--- src/rtl/dso100_rgb565_video_capture.sv ---
// RGB565 parallel video capture into AXI4-Stream (TUSER = start of frame, TLAST = end of line).
// Input register -> one-pixel hold stage (supplies TLAST look-ahead) -> FIFO -> registered AXIS output.
// Measures the active geometry of each frame; the result is published on every vsync rising edge.
module dso100_rgb565_video_capture #(
    parameter int SYNC_POL   = 1,
    parameter int FIFO_DEPTH = 16,
    parameter int CNT_W      = 12
) (
    input  logic             CLK,
    input  logic             RST_N,
    input  logic [15:0]      HD_D,
    input  logic             HD_DE,
    input  logic             HD_HSYNC,
    input  logic             HD_VSYNC,
    output logic [31:0]      M_AXIS_TDATA,
    output logic             M_AXIS_TVALID,
    input  logic             M_AXIS_TREADY,
    output logic             M_AXIS_TUSER,
    output logic             M_AXIS_TLAST,
    output logic [CNT_W-1:0] FRAME_WIDTH,
    output logic [CNT_W-1:0] FRAME_HEIGHT,
    output logic             FRAME_DONE,
    output logic             OVERFLOW,
    input  logic             CLR_OVF
);

    localparam int             AW       = $clog2(FIFO_DEPTH);
    localparam logic           SYNC_INV = (SYNC_POL == 0);
    localparam logic [AW:0]    DEPTH_V  = (AW + 1)'(FIFO_DEPTH);

    typedef enum logic [1:0] {WAIT_VS, ARMED, ACTIVE} state_t;

    logic [1:0]       rst_pipe;
    logic             rst_sync_n;
    logic [15:0]      s1_d;
    logic             s1_de, s1_hs, s1_vs;
    logic             vs_prev, de_prev;
    logic             vs_rise, de_fall;
    logic [23:0]      px24;
    state_t           state, state_nxt;
    logic             load;
    logic             hold_valid, hold_user;
    logic [23:0]      hold_data;
    logic             full, ovf_evt, mem_wr, mem_rd;
    logic [25:0]      mem [FIFO_DEPTH];
    logic [AW-1:0]    wr_ptr, rd_ptr;
    logic [AW:0]      mem_cnt, occ;
    logic             out_valid, out_user, out_last;
    logic [23:0]      out_data;
    logic [CNT_W-1:0] pix_cnt, last_width, line_cnt;
    logic             sync_unused;

    // Reset synchronizer: asynchronous assertion, release aligned to CLK.
    always_ff @(posedge CLK or negedge RST_N) begin
        if (!RST_N) rst_pipe <= '0;
        else        rst_pipe <= {rst_pipe[0], 1'b1};
    end
    assign rst_sync_n = rst_pipe[1];

    // Stage 1: register the bus and normalise syncs to active-high.
    always_ff @(posedge CLK or negedge rst_sync_n) begin
        if (!rst_sync_n) begin
            s1_d    <= '0;
            s1_de   <= 1'b0;
            s1_hs   <= 1'b0;
            s1_vs   <= 1'b0;
            vs_prev <= 1'b0;
            de_prev <= 1'b0;
        end else begin
            s1_d    <= HD_D;
            s1_de   <= HD_DE;
            s1_hs   <= HD_HSYNC ^ SYNC_INV;
            s1_vs   <= HD_VSYNC ^ SYNC_INV;
            vs_prev <= s1_vs;
            de_prev <= s1_de;
        end
    end

    // Line structure comes from DE; HSYNC is captured but not otherwise needed.
    assign sync_unused = s1_hs;
    assign vs_rise     = s1_vs & ~vs_prev;
    assign de_fall     = ~s1_de & de_prev;
    assign px24        = {s1_d[15:11], s1_d[15:13], s1_d[10:5], s1_d[10:9], s1_d[4:0], s1_d[4:2]};

    // The held pixel is written every cycle it is valid; overflow is judged on occupancy before any read.
    assign occ     = mem_cnt + {{AW{1'b0}}, out_valid};
    assign full    = (occ == DEPTH_V);
    assign ovf_evt = hold_valid & full;
    assign mem_wr  = hold_valid & ~full;
    assign mem_rd  = (mem_cnt != '0) & (~out_valid | M_AXIS_TREADY);

    // Capture FSM: next state and hold-stage load enable.
    always_comb begin
        state_nxt = state;
        load      = 1'b0;
        case (state)
            WAIT_VS: if (vs_rise) state_nxt = ARMED;
            ARMED: begin
                if (s1_de) begin
                    load      = 1'b1;
                    state_nxt = ACTIVE;
                end
            end
            ACTIVE: begin
                load = s1_de;
                if (vs_rise) state_nxt = ARMED;
            end
            default: state_nxt = WAIT_VS;
        endcase
        if (ovf_evt) begin
            state_nxt = WAIT_VS;
            load      = 1'b0;
        end
    end

    // Capture FSM state register.
    always_ff @(posedge CLK or negedge rst_sync_n) begin
        if (!rst_sync_n) state <= WAIT_VS;
        else             state <= state_nxt;
    end

    // Stage 2: hold the latest captured pixel until the following sample decides TLAST.
    always_ff @(posedge CLK or negedge rst_sync_n) begin
        if (!rst_sync_n) begin
            hold_valid <= 1'b0;
            hold_user  <= 1'b0;
            hold_data  <= '0;
        end else begin
            hold_valid <= load;
            if (load) begin
                hold_data <= px24;
                hold_user <= (state == ARMED);
            end
        end
    end

    // FIFO storage: {TUSER, TLAST, RGB888}.
    always_ff @(posedge CLK) begin
        if (mem_wr) mem[wr_ptr] <= {hold_user, ~s1_de, hold_data};
    end

    // FIFO pointers and fill count.
    always_ff @(posedge CLK or negedge rst_sync_n) begin
        if (!rst_sync_n) begin
            wr_ptr  <= '0;
            rd_ptr  <= '0;
            mem_cnt <= '0;
        end else begin
            if (mem_wr) wr_ptr <= wr_ptr + 1'b1;
            if (mem_rd) rd_ptr <= rd_ptr + 1'b1;
            case ({mem_wr, mem_rd})
                2'b10:   mem_cnt <= mem_cnt + 1'b1;
                2'b01:   mem_cnt <= mem_cnt - 1'b1;
                default: mem_cnt <= mem_cnt;
            endcase
        end
    end

    // AXIS output register; it counts toward FIFO occupancy so total buffering equals FIFO_DEPTH.
    always_ff @(posedge CLK or negedge rst_sync_n) begin
        if (!rst_sync_n) begin
            out_valid <= 1'b0;
            out_user  <= 1'b0;
            out_last  <= 1'b0;
            out_data  <= '0;
        end else if (mem_rd) begin
            out_valid                      <= 1'b1;
            {out_user, out_last, out_data} <= mem[rd_ptr];
        end else if (M_AXIS_TREADY) begin
            out_valid <= 1'b0;
        end
    end

    assign M_AXIS_TDATA  = {8'h00, out_data};
    assign M_AXIS_TVALID = out_valid;
    assign M_AXIS_TUSER  = out_user;
    assign M_AXIS_TLAST  = out_last;

    // Sticky overflow flag; a new overflow beats a same-cycle clear.
    always_ff @(posedge CLK or negedge rst_sync_n) begin
        if (!rst_sync_n)  OVERFLOW <= 1'b0;
        else if (ovf_evt) OVERFLOW <= 1'b1;
        else if (CLR_OVF) OVERFLOW <= 1'b0;
    end

    // Geometry counters run in every capture state, including overflow recovery.
    always_ff @(posedge CLK or negedge rst_sync_n) begin
        if (!rst_sync_n) begin
            pix_cnt      <= '0;
            last_width   <= '0;
            line_cnt     <= '0;
            FRAME_WIDTH  <= '0;
            FRAME_HEIGHT <= '0;
            FRAME_DONE   <= 1'b0;
        end else begin
            FRAME_DONE <= vs_rise;
            if (s1_de) begin
                if (pix_cnt != '1) pix_cnt <= pix_cnt + 1'b1;
            end else if (de_prev) begin
                last_width <= pix_cnt;
                pix_cnt    <= '0;
            end
            if (vs_rise) begin
                FRAME_WIDTH  <= last_width;
                FRAME_HEIGHT <= line_cnt;
                line_cnt     <= '0;
            end else if (de_fall && line_cnt != '1) begin
                line_cnt <= line_cnt + 1'b1;
            end
        end
    end

endmodule

--- config.mk ---
export PLATFORM = ihp-sg13g2
export DESIGN_NAME = dso100_rgb565_video_capture
export DESIGN_NICKNAME = d
export VERILOG_FILES = /design/src/rtl/dso100_rgb565_video_capture.sv
export SDC_FILE = /design/constraint.sdc
export NUM_CORES = 1
export LEC_CHECK = 0
export BUFFER_PORTS_ARGS = -buffer_cell sg13g2_buf_2
export CAP_MARGIN = 20
export CORE_MARGIN = 20
export CORE_UTILIZATION = 60
export CTS_CLUSTER_SIZE = 6
export DETAILED_ROUTE_END_ITERATION = 10
export PLACE_DENSITY = 0.82
export REMOVE_ABC_BUFFERS = 1
export SYNTH_ARGS = -nofsm -noshare
export SYNTH_HDL_FRONTEND = slang
export SYNTH_SLANG_ARGS = --single-unit
export TNS_END_PERCENT = 100
--- constraint.sdc ---
create_clock -name CLK -period 3.15 [get_ports CLK]
set_clock_uncertainty 0.1 [all_clocks]
set_input_delay 0.7875 -clock CLK [delete_from_list [all_inputs] [get_ports CLK]]
set_output_delay 0.7875 -clock CLK [all_outputs]
set_load 0.02 [all_outputs]
-- After elaboration in Yosys (flattened, before gate mapping)
Memories as Yosys holds them, arrays and structs flattened. A register that Yosys moved wholly into a read port is not among the register bits.
Cells that the tools add are included.
Widths: inputs -> output; s select.
- bits in writable memories: 416
- register bits: 126
- memories: 1
- logic and storage cells: 81
- bits in latches: 0
- ROM bits: 0
- output and inout bits: 61
- bits of input ports: 23
- $add $sub $neg: 7
- reductions and logical operators: 13
- magnitude comparators: 0
- bitwise gates (word level): 10
- eq/ne operators: 10
- divide/modulo/power cells: 0
- shift-type cells: 0
- multipliers: 0
- muxes and demuxes: 19
- memories (name ; words ; width ; rd ports ; clocked after memory_dff ; write ports ; line ; source):
    mem ; 16 ; 26 ; 1 ; 1 ; 1 ; 45 ; logic [25:0] mem [FIFO_DEPTH];
- operators by type and width (kind ; count):
    $mux 12 ; 5
    $add 12x1->12 const B ; 2
    $ne 12x12->1 const B ; 2
    $pmux 5 s2 ; 1
    $reduce_bool 2->1 ; 5
    $add 4x1->4 const B ; 2
    $mux 1 ; 8
    $mux 2 ; 3
    $reduce_and 2->1 ; 3
    $add 5x1->5 ; 1
    $add 5x1->5 const B ; 1
    $and 1x1->1 ; 5
    $eq 5x5->1 const B ; 1
    $reduce_bool 5->1 ; 1
    $sub 5x1->5 const B ; 1
    $eq 2x1->1 const B ; 2
    $eq 2x2->1 const B ; 2
    $not 1->1 ; 4
    $pmux 2 s2 ; 1
    $ne 3x1->1 const B ; 1
    $ne 3x3->1 const B ; 1
    $logic_not 2->1 ; 1
    $ne 2x1->1 const B ; 1
    $pmux 1 s2 ; 1
    4 further kinds ; 4

-- Depth between registers and ports, before layout
Gate-level depths: netlist (run 1).
- depth in word-level cells: 6
- depth in mapped cells: 11

-- Least setup slack after synthesis (run 1)
OpenSTA, ideal clock, no wires.
- path kind: input-to-reg
- start: input M_AXIS_TREADY
- end: register mem_cnt[4]
- stages: 6
- setup time: 0.117 ns
- data arrival time: 1.372 ns
- path slack: 1.561 ns
- path through: nor2b_1 a21o_1 buf_1 buf_1 nand3_1 and3_1
- longest elaborated chain between the ends: 4
- elaborated cells between the ends (all ways): 6
- those cells by class: 2 x eq/ne; 1 x mux; 2 x bitwise; 1 x reduce/logical
- RTL lines (item ; line ; source):
    from (decl) ; 17 ; input logic M_AXIS_TREADY,
    $or 1x1->1 (*) ; 90 ; assign mem_rd = (mem_cnt != '0) & (~out_valid | M_AXIS_TREADY);
    $and 1x1->1 (*) ; 90 ;
    $eq 2x1->1 / $eq 2x2->1 (equally long branches) ; 151 ; case ({mem_wr, mem_rd})
    $pmux 5 s2 / $reduce_bool 2->1 (equally long branches) ; -- ;
    to (signal assigned) ; 152 ; 2'b10: mem_cnt <= mem_cnt + 1'b1;
    to (signal assigned) ; 153 ; 2'b01: mem_cnt <= mem_cnt - 1'b1;
    to (signal assigned) ; 154 ; default: mem_cnt <= mem_cnt;
    to (decl) ; 47 ; logic [AW:0] mem_cnt, occ;
Mark *: on every way between the ends. The rest lies on a longest branch, timed or not.
A chain may end at the register's enable or synchronous reset.

-- Worst setup path in the final report (run 1)
- start: register mem_cnt[0]
- end: memory mem[14][3]
- longest elaborated chain between the ends: 6
- RTL lines (item ; line ; source):
    $add 5x1->5 ; 86 ; assign occ = mem_cnt + {{AW{1'b0}}, out_valid};
    $eq 5x5->1 ; 87 ; assign full = (occ == DEPTH_V);
    $not 1->1 ; 89 ; assign mem_wr = hold_valid & ~full;
    $and 1x1->1 ; 89 ;
    $mux 1 ; 139 ; if (mem_wr) mem[wr_ptr] <= {hold_user, ~s1_de, hold_data};
    $mux 1 (implied by the code) ; 139 ;
    to (decl) ; 45 ;
Every way passes these cells.

==> results.json, run 1 <==
{
  "status": "finished with violations",
  "violations": "max-fanout violations",
  "ir_drop_uv": 10200,
  "grt_max_degree": 17,
  "fin_crit_ps": 2430,
  "die_y_um": 278,
  "fillers": 2010,
  "drv_slew": 0,
  "ant_nets": 0,
  "cts.clk_slew.worst_paths_ps": 20,
  "remaining_drc_errors": 0,
  "crit_required_ps": 3330,
  "worstSetupStartpointType": "flop",
  "syn_avg_cell_area_um2": 26.7,
  "drive_above_1_share": 0.110,
  "cts_root_buf": "buf_8",
  "antenna_found_initial": 0,
  "tapCellCount": 0,
  "nNetsFinal": 1759,
  "via_count": 11100,
  "avgViaCountPerCell": 6.38,
  "synth_comb_area_leader": "multiplexers",
  "fin_ws_ps": 720,
  "area_delta_synth_final_pct": 20.3,
  "ys_warn_count": 1,
  "hpwl_um": 40900,
  "synth_seq_area_share": 0.612,
  "rsz0062_at_grt": "no",
  "placed_cell_area_um2": 36400,
  "synth_compound_area_frac": 0.0333,
  "place_ws_ps": 764,
  "drtIter0Drc": 483,
  "power_density_nw_per_um2": 513,
  "synth_top_cell_area_share": 0.612,
  "clockBufferDepth": 3,
  "hold_slack_ps": 90.2,
  "numCtsBuffers": 88,
  "crit_fanout": 8,
  "grt_pass1_vias": 12100,
  "synth_simple_gate_area_frac": 0.0397,
  "fanout_violations": 1,
  "ys.flop_type": "dfrbpq_1",
  "num_antenna_cells": 0,
  "dieWidth_um": 278,
  "grt-ovfl-total": 0,
  "numClockSinks": 424,
  "grt_use_total": 0.100,
  "synth-xor-area-share": 0.0115,
  "fin_area_um2": 40800,
  "grt_first_pass_wirelength_um": 90200,
  "synth_cell_types": 33,
  "initial_core_util": 0.609,
  "netlist_instances": 1273,
  "cts_tree": "built",
  "holdBufCountCts": 0,
  "min_path_cells": 0,
  "gp_congestion": 0.497,
  "drv_cap": 0,
  "place.port_buffers": 74,
  "htreeDepth": 4,
  "arrival_ps": 2610,
  "cts_resized": 0,
  "crit_path_end_kind": "flop",
  "num_rows": 62,
  "clk_latency_ps": 400,
  "netlist_area_um2": 33900,
  "fin_tns_setup_ps": 0,
  "synthTopCellsByArea": "dfrbpq_1, mux2_1, mux4_1",
  "synth_seq_cells": 424,
  "netlist.top_cell.by_area": "dfrbpq_1",
  "io_pins": 84,
  "path_class": "flop to flop",
  "dieArea_um2": 77200,
  "dp.cells": 1646,
  "tightest_slew_ps": 985,
  "relSlewSlack": 0.607,
  "fmax_mhz": 412,
  "core-area_um2": 55700,
  "totalWireLength_um": 58900,
  "rr_worst_depth": 7,
  "hold_viol": 0,
  "fin_cells": 1744,
  "hp-class": "flop to flop",
  "drt_pre_antenna_iters": 5,
  "setup_viol": 0,
  "cts_setup_buffers": 0,
  "synth_mux_area_frac": 0.258,
  "leakage_uw": 1.30,
  "layout_worst_path_cycle_share": 0.771,
  "wl_per_cell_um": 33.8
}
-- metrics by stage --
stage,util,total power (uW)
2_1_floorplan,-,13900
3_3_place_gp,0.654,14500
3_5_place_dp,0.654,14600
4_1_cts,0.733,21000
5_1_grt,0.733,21600
6_report,0.733,20900
-- cell usage in the layout (no fill, tap or decap), types with 8 or more instances in the layout --
master,Yosys,routed
dfrbpq_1,424,424
mux2_1,323,323
tiehi,1,289
buf_1,99,133
buf_16,2,96
buf_2,11,88
mux4_1,76,76
o21ai_1,39,39
nand2_1,39,39
a22oi_1,32,32
xnor2_1,25,25
nand3_1,24,24
nor2_1,23,23
a21oi_1,23,23
inv_1,15,15
a21o_1,14,14
and2_1,11,11
nor2b_1,10,10
nor3_1,10,10
nand4_1,9,9
tielo,1,8
-- worst max-delay path, cell delays in order, from the launching register on --
cell and delay [ps]:
dfrbpq_1 240, and4_1 150, a22oi_1 160, buf_1 210, buf_1 180, nand4_1 810
buf_4 300, mux2_1 160
-- cell type report --
type                    count  area [um^2]  area share
flip-flops and latches    424        20800       0.509
clock buffers              97         4380       0.107
repair buffers            223         1790      0.0439
multi-input cells         687        11600       0.285
clock inverters             1         7.26    0.000178
tie cells                 297         2160      0.0528
inverters                  15         81.6     0.00200
-- flip-flops by register name, summed over array words and instances, names as in the netlist, 2 cells and up --
| signal | cells |
|---|---|
| mem | 288 |
| hold_data | 16 |
| out_data | 16 |
| s1_d | 16 |
| FRAME_HEIGHT | 12 |
| FRAME_WIDTH | 12 |
| last_width | 12 |
| line_cnt | 12 |
| pix_cnt | 12 |
| mem_cnt | 5 |
| rd_ptr | 4 |
| wr_ptr | 4 |
| rst_pipe | 2 |
| state | 2 |
-- cell usage after synthesis (11+ instances only) --
| cell | n |
|---|---|
| a22oi_1 | 32 |
| a21o_1 | 14 |
| buf_2 | 11 |
| mux4_1 | 76 |
| buf_4 | 27 |
| o21ai_1 | 39 |
| mux2_1 | 323 |
| inv_1 | 15 |
| dfrbpq_1 | 424 |
| buf_1 | 99 |
| nand3_1 | 24 |
| and2_1 | 11 |
| nand2_1 | 39 |
| a21oi_1 | 23 |
| nor2_1 | 23 |
| xnor2_1 | 25 |
-- final timing paths --
check	startpoint	end	slack [ps]
worst max register to register	mem_cnt[0]	mem[14][3]	720
worst min register to register	rst_pipe[0]	rst_pipe[1]	90
min in group asynchronous	rst_pipe[1]	last_width[5]	210
max in group asynchronous	rst_pipe[1]	s1_d[4]	1840
worst max-delay path	mem_cnt[0]	mem[14][3]	720
worst min-delay path	rst_pipe[0]	rst_pipe[1]	90
-- where the power goes --
group	switching (uW)	total (uW)	internal, uW
logic	1690	4040	2360
clock network	1820	6260	4440
registers	774	10600	9850
total	4290	20900	16600
-- logic make-up after synthesis --
group / Yosys count
and+or+nand+nor: 150
other: 2
muxes: 399
AOI/OAI and AO/OA: 111
buffers and inverters: 160
DFF: 424
xor gates and xnor gates: 27
-- per-layer routing --
| layer | vias up | global-route usage | wire length (um) | part of all wire |
|---|---|---|---|---|
| Metal5 | - | 0 | 7 | 0.00012 |
| Metal4 | 4 | 0.00229 | 1570 | 0.027 |
| Metal3 | 237 | 0.154 | 24900 | 0.42 |
| Metal2 | 5248 | 0.256 | 32500 | 0.55 |
| Metal1 | 5640 | - | - | - |
Power figures use the tool's default switching activity.
==> run 2: changes to the inputs <==
==> constraint.sdc (replaced) <==
create_clock -name CLK -period 2.5 [get_ports CLK]
set_clock_uncertainty 0.1 [all_clocks]
set_input_delay 0.625 -clock CLK [delete_from_list [all_inputs] [get_ports CLK]]
set_output_delay 0.625 -clock CLK [all_outputs]
set_load 0.02 [all_outputs]
==> results.json, run 2 (same netlist as run 1, synthesis figures left out) <==
{
  "crit_path_end_kind": "flop",
  "numCtsBuffers": 88,
  "violations": "max-fanout violations",
  "cts_tree": "built",
  "fin_ws_ps": 405,
  "power_density_nw_per_um2": 644,
  "dieWidth_um": 278,
  "crit_required_ps": 2670,
  "dieArea_um2": 77200,
  "cts.clk_slew.worst_paths_ps": 20,
  "hp-class": "flop to flop",
  "gp_congestion": 0.499,
  "layout_commonest_cell": "dfrbpq_1",
  "hold_viol": 0,
  "tapCellCount": 0,
  "grt_pass1_vias": 12000,
  "wl_per_cell_um": 33.6,
  "tightest_slew_ps": 561,
  "fin_crit_ps": 2100,
  "ir_drop_uv": 5660,
  "numClockSinks": 424,
  "place_ws_ps": 439,
  "path_class": "flop to flop",
  "cts_root_buf": "buf_8",
  "layout_common_cells": "dfrbpq_1, mux2_1, tiehi",
  "fmax_mhz": 477,
  "cts_setup_buffers": 0,
  "relSlewSlack": 0.776,
  "drtIter0Drc": 559,
  "fanout_violations": 1,
  "num_antenna_cells": 0,
  "drv_slew": 0,
  "largest_register_ffs": 288,
  "remaining_drc_errors": 0,
  "crit_fanout": 8,
  "rsz0062_at_grt": "no",
  "io_pins": 84,
  "drv_cap": 0,
  "hpwl_um": 41500,
  "nNetsFinal": 1775,
  "setup_viol": 0,
  "clk_latency_ps": 400,
  "die_y_um": 278,
  "seq_area_um2": 20800,
  "drt_pre_antenna_iters": 5,
  "htreeDepth": 4,
  "ant_nets": 0,
  "layout_worst_path_cycle_share": 0.838,
  "fin_tns_setup_ps": 0,
  "arrival_ps": 2270,
  "fillers": 2081,
  "multi_input_area_um2": 11600,
  "grt-ovfl-total": 0,
  "core-area_um2": 55700,
  "cts_resized": 0,
  "num_rows": 62,
  "largest-register": "mem",
  "avgViaCountPerCell": 6.32,
  "worstSetupStartpointType": "flop",
  "status": "finished with violations",
  "place.port_buffers": 74,
  "grt_max_degree": 17,
  "totalWireLength_um": 59200,
  "via_count": 11100,
  "initial_core_util": 0.609,
  "grt_first_pass_wirelength_um": 90800,
  "antenna_found_initial": 0,
  "area_delta_synth_final_pct": 20.7,
  "drive_above_1_share": 0.112,
  "holdBufCountCts": 0,
  "leakage_uw": 1.27,
  "clockBufferDepth": 3,
  "grt_use_total": 0.101
}
[run 2: final timing paths]
kind	end	slack [ps]	depth (start not counted)	start
hold / removal	rst_pipe[1]	100	0	rst_pipe[0]
min in group asynchronous	rst_pipe[0]	310	1	RST_N
max in group asynchronous	FRAME_HEIGHT[10]	1290	3	rst_pipe[1]
hold reg to reg	rst_pipe[1]	100	0	rst_pipe[0]
setup / recovery	mem[9][3]	400	5	mem_cnt[0]
setup reg to reg	mem[9][3]	400	5	mem_cnt[0]
[run 2: final cells by class]
class                   instances  share of cell area
clock buffers                  97               0.107
repair buffers                239              0.0471
inverters                      15             0.00199
multi-input cells             687               0.284
tie cells                     297              0.0526
flip-flops and latches        424               0.507
clock inverters                 1            0.000177
[run 2: worst max-delay path, cell delays in order, from the launching register on]
cell and delay [ps]:
dfrbpq_1 240, and4_1 160, a221oi_1 420, nand3_1 600, buf_2 280, mux2_1 170
[run 2: metal layers]
layer,vias up,wire length [um],GRT usage
Metal3,223,24900,0.151
Metal5,-,0,0
Metal1,5664,-,-
Metal2,5240,32900,0.261
Metal4,0,1450,0.00145
[run 2: report_power, final]
| group | internal [uW] | switching [uW] |
|---|---|---|
| clock network | 5590 | 2280 |
| logic | 2980 | 2120 |
| registers | 12400 | 972 |
[run 2: metrics by stage]
stage	hold WS [ps]	instance area (um^2)	util	cells	total power, uW
6_report	103	41000	0.735	1760	26400
3_3_place_gp	86.3	36600	0.657	1662	18200
3_5_place_dp	96.7	36600	0.657	1662	18400
5_1_grt	105	41000	0.735	1760	27200
2_1_floorplan	83.6	34600	-	1423	17500
4_1_cts	102	41000	0.735	1760	26400
==> run 3: changes to the inputs <==
==> constraint.sdc (replaced) <==
create_clock -name CLK -period 2.1 [get_ports CLK]
set_clock_uncertainty 0.1 [all_clocks]
set_input_delay 0.525 -clock CLK [delete_from_list [all_inputs] [get_ports CLK]]
set_output_delay 0.525 -clock CLK [all_outputs]
set_load 0.02 [all_outputs]
==> results.json, run 3 (same netlist as run 1, synthesis figures left out) <==
{
  "status": "finished with violations",
  "violations": "max-fanout violations",
  "drt_pre_antenna_iters": 5,
  "cts_root_buf": "buf_8",
  "hpwl_um": 41300,
  "relSlewSlack": 0.766,
  "cpLargestDelayFamily": "simple AND/OR/NAND/NOR gates",
  "clk_latency_ps": 400,
  "dieWidth_um": 278,
  "numCtsBuffers": 88,
  "remaining_drc_errors": 0,
  "hold_viol": 0,
  "hold_slack_ps": 91.7,
  "power.share.clock": 0.299,
  "crit_path_end_kind": "flop",
  "tightest_slew_ps": 587,
  "place.port_buffers": 74,
  "arrival_ps": 2120,
  "drv_slew": 0,
  "dieArea_um2": 77200,
  "htreeDepth": 4,
  "worstSetupStartpointType": "flop",
  "drive_above_1_share": 0.125,
  "totalWireLength_um": 60000,
  "grt_use_total": 0.102,
  "grt_pass1_vias": 12000,
  "finalPower_uw": 31500,
  "fmax_mhz": 513,
  "drv_cap": 0,
  "grt_max_degree": 17,
  "crit_chain": "and4_1, a22oi_1, buf_2, nand4_1, buf_1, mux2_1",
  "hp-start": "rst_pipe[0]",
  "wl_per_cell_um": 33.7,
  "holdBufCountCts": 0,
  "p_int_uw": 25000,
  "seq_area_um2": 20800,
  "layout_worst_path_cycle_share": 0.927,
  "multi_input_area_um2": 11600,
  "worst-path-stages": 6,
  "hp-class": "flop to flop",
  "cts_tree": "built",
  "cts_resized": 0,
  "antenna_found_initial": 0,
  "largest-register": "mem",
  "core-area_um2": 55700,
  "path_class": "flop to flop",
  "switchingPower_uw": 6440,
  "via_count": 11200,
  "cts_setup_buffers": 0,
  "num_rows": 62,
  "io_pins": 84,
  "combPwrFrac": 0.194,
  "crit_fanout": 8,
  "layout_commonest_cell": "dfrbpq_1",
  "fin_crit_ps": 1950,
  "sw_frac_of_total": 0.205,
  "layout_common_cells": "dfrbpq_1, mux2_1, tiehi",
  "fanout_violations": 1,
  "initial_core_util": 0.609,
  "cts.clk_slew.worst_paths_ps": 20,
  "grt_first_pass_wirelength_um": 91000,
  "fin_cells": 1778,
  "setup_viol": 0,
  "avgViaCountPerCell": 6.31,
  "die_y_um": 278,
  "crit_slowest_cell": "nand4_1",
  "crit_required_ps": 2270,
  "leakage_uw": 1.27,
  "ir_drop_uv": 13000,
  "critPathMaxStageDelay_ps": 450,
  "rr_worst_depth": 6,
  "ant_nets": 0,
  "dp.cells": 1680,
  "worst-path-buf-inv": 2,
  "min_path_cells": 0,
  "crit_start": "mem_cnt[0]",
  "largest_register_ffs": 288,
  "num_antenna_cells": 0,
  "placed_cell_area_um2": 36800,
  "r2r-start": "mem_cnt[0]",
  "seq_power_share": 0.507,
  "area_delta_synth_final_pct": 21.4,
  "grt-ovfl-total": 0,
  "rsz0062_at_grt": "no",
  "fin_tns_setup_ps": 0,
  "drtIter0Drc": 517,
  "fillers": 1995,
  "gp_congestion": 0.499,
  "numClockSinks": 424,
  "fin_area_um2": 41200,
  "power_density_nw_per_um2": 764,
  "nNetsFinal": 1793,
  "clockBufferDepth": 3,
  "tapCellCount": 0
}
run 3: cell count changes in the layout (fill, tap and decap cells not counted):
| cell | before | now |
|---|---|---|
| buf_2 | 92 | 110 |
| buf_1 | 143 | 135 |
| buf_4 | 4 | 8 |
| buf_8 | 1 | 5 |
run 3: area by class of cell:
cell class / count / share of cell area
Sequential cell: 424 / 0.504
Multi-Input combinational cell: 687 / 0.282
Clock buffer: 97 / 0.106
Timing Repair Buffer: 257 / 0.0531
Tie cell: 297 / 0.0523
Inverter: 15 / 0.00198
Clock inverter: 1 / 0.000176
run 3: power by group through the flow:
| stage | Clock [uW] | Combinational (uW) | Sequential, uW |
|---|---|---|---|
| 2_1_floorplan | 0 | 4470 | 16300 |
| 3_3_place_gp | 0 | 5840 | 15900 |
| 3_5_place_dp | 0 | 5960 | 16000 |
| 4_1_cts | 9420 | 6090 | 16000 |
| 5_1_grt | 9730 | 6510 | 16200 |
| 6_report | 9400 | 6110 | 16000 |
run 3: worst reg2reg max path, stage delays in order (launching register included):
cell      delay, ps
dfrbpq_1        240
and4_1          160
a22oi_1         230
buf_2           190
nand4_1         450
buf_1           280
mux2_1          180
run 3: path summary, 6_finish.rpt:
| path | to | slack (ps) |
|---|---|---|
| setup / recovery | mem[2][25] | 150 |
| hold / removal | rst_pipe[1] | 90 |
| setup reg to reg | mem[2][25] | 150 |
| hold reg to reg | rst_pipe[1] | 90 |
| max in group asynchronous | hold_data[14] | 890 |
| min in group asynchronous | rst_pipe[0] | 200 |
run 3: metal layers:
layer / routed length, um / global-route usage / vias up
Metal5: 35 / 0 / -
Metal4: 1420 / 0.000335 / 3
Metal3: 24800 / 0.151 / 211
Metal2: 33800 / 0.268 / 5277
Metal1: - / - / 5729
run 3: stage by stage:
step,worst slack [ps],utilization
floorplan,-1180,-
CTS,148,0.740
finish,152,0.740
global route,17.6,0.740
detailed placement,169,0.661
global placement,222,0.661
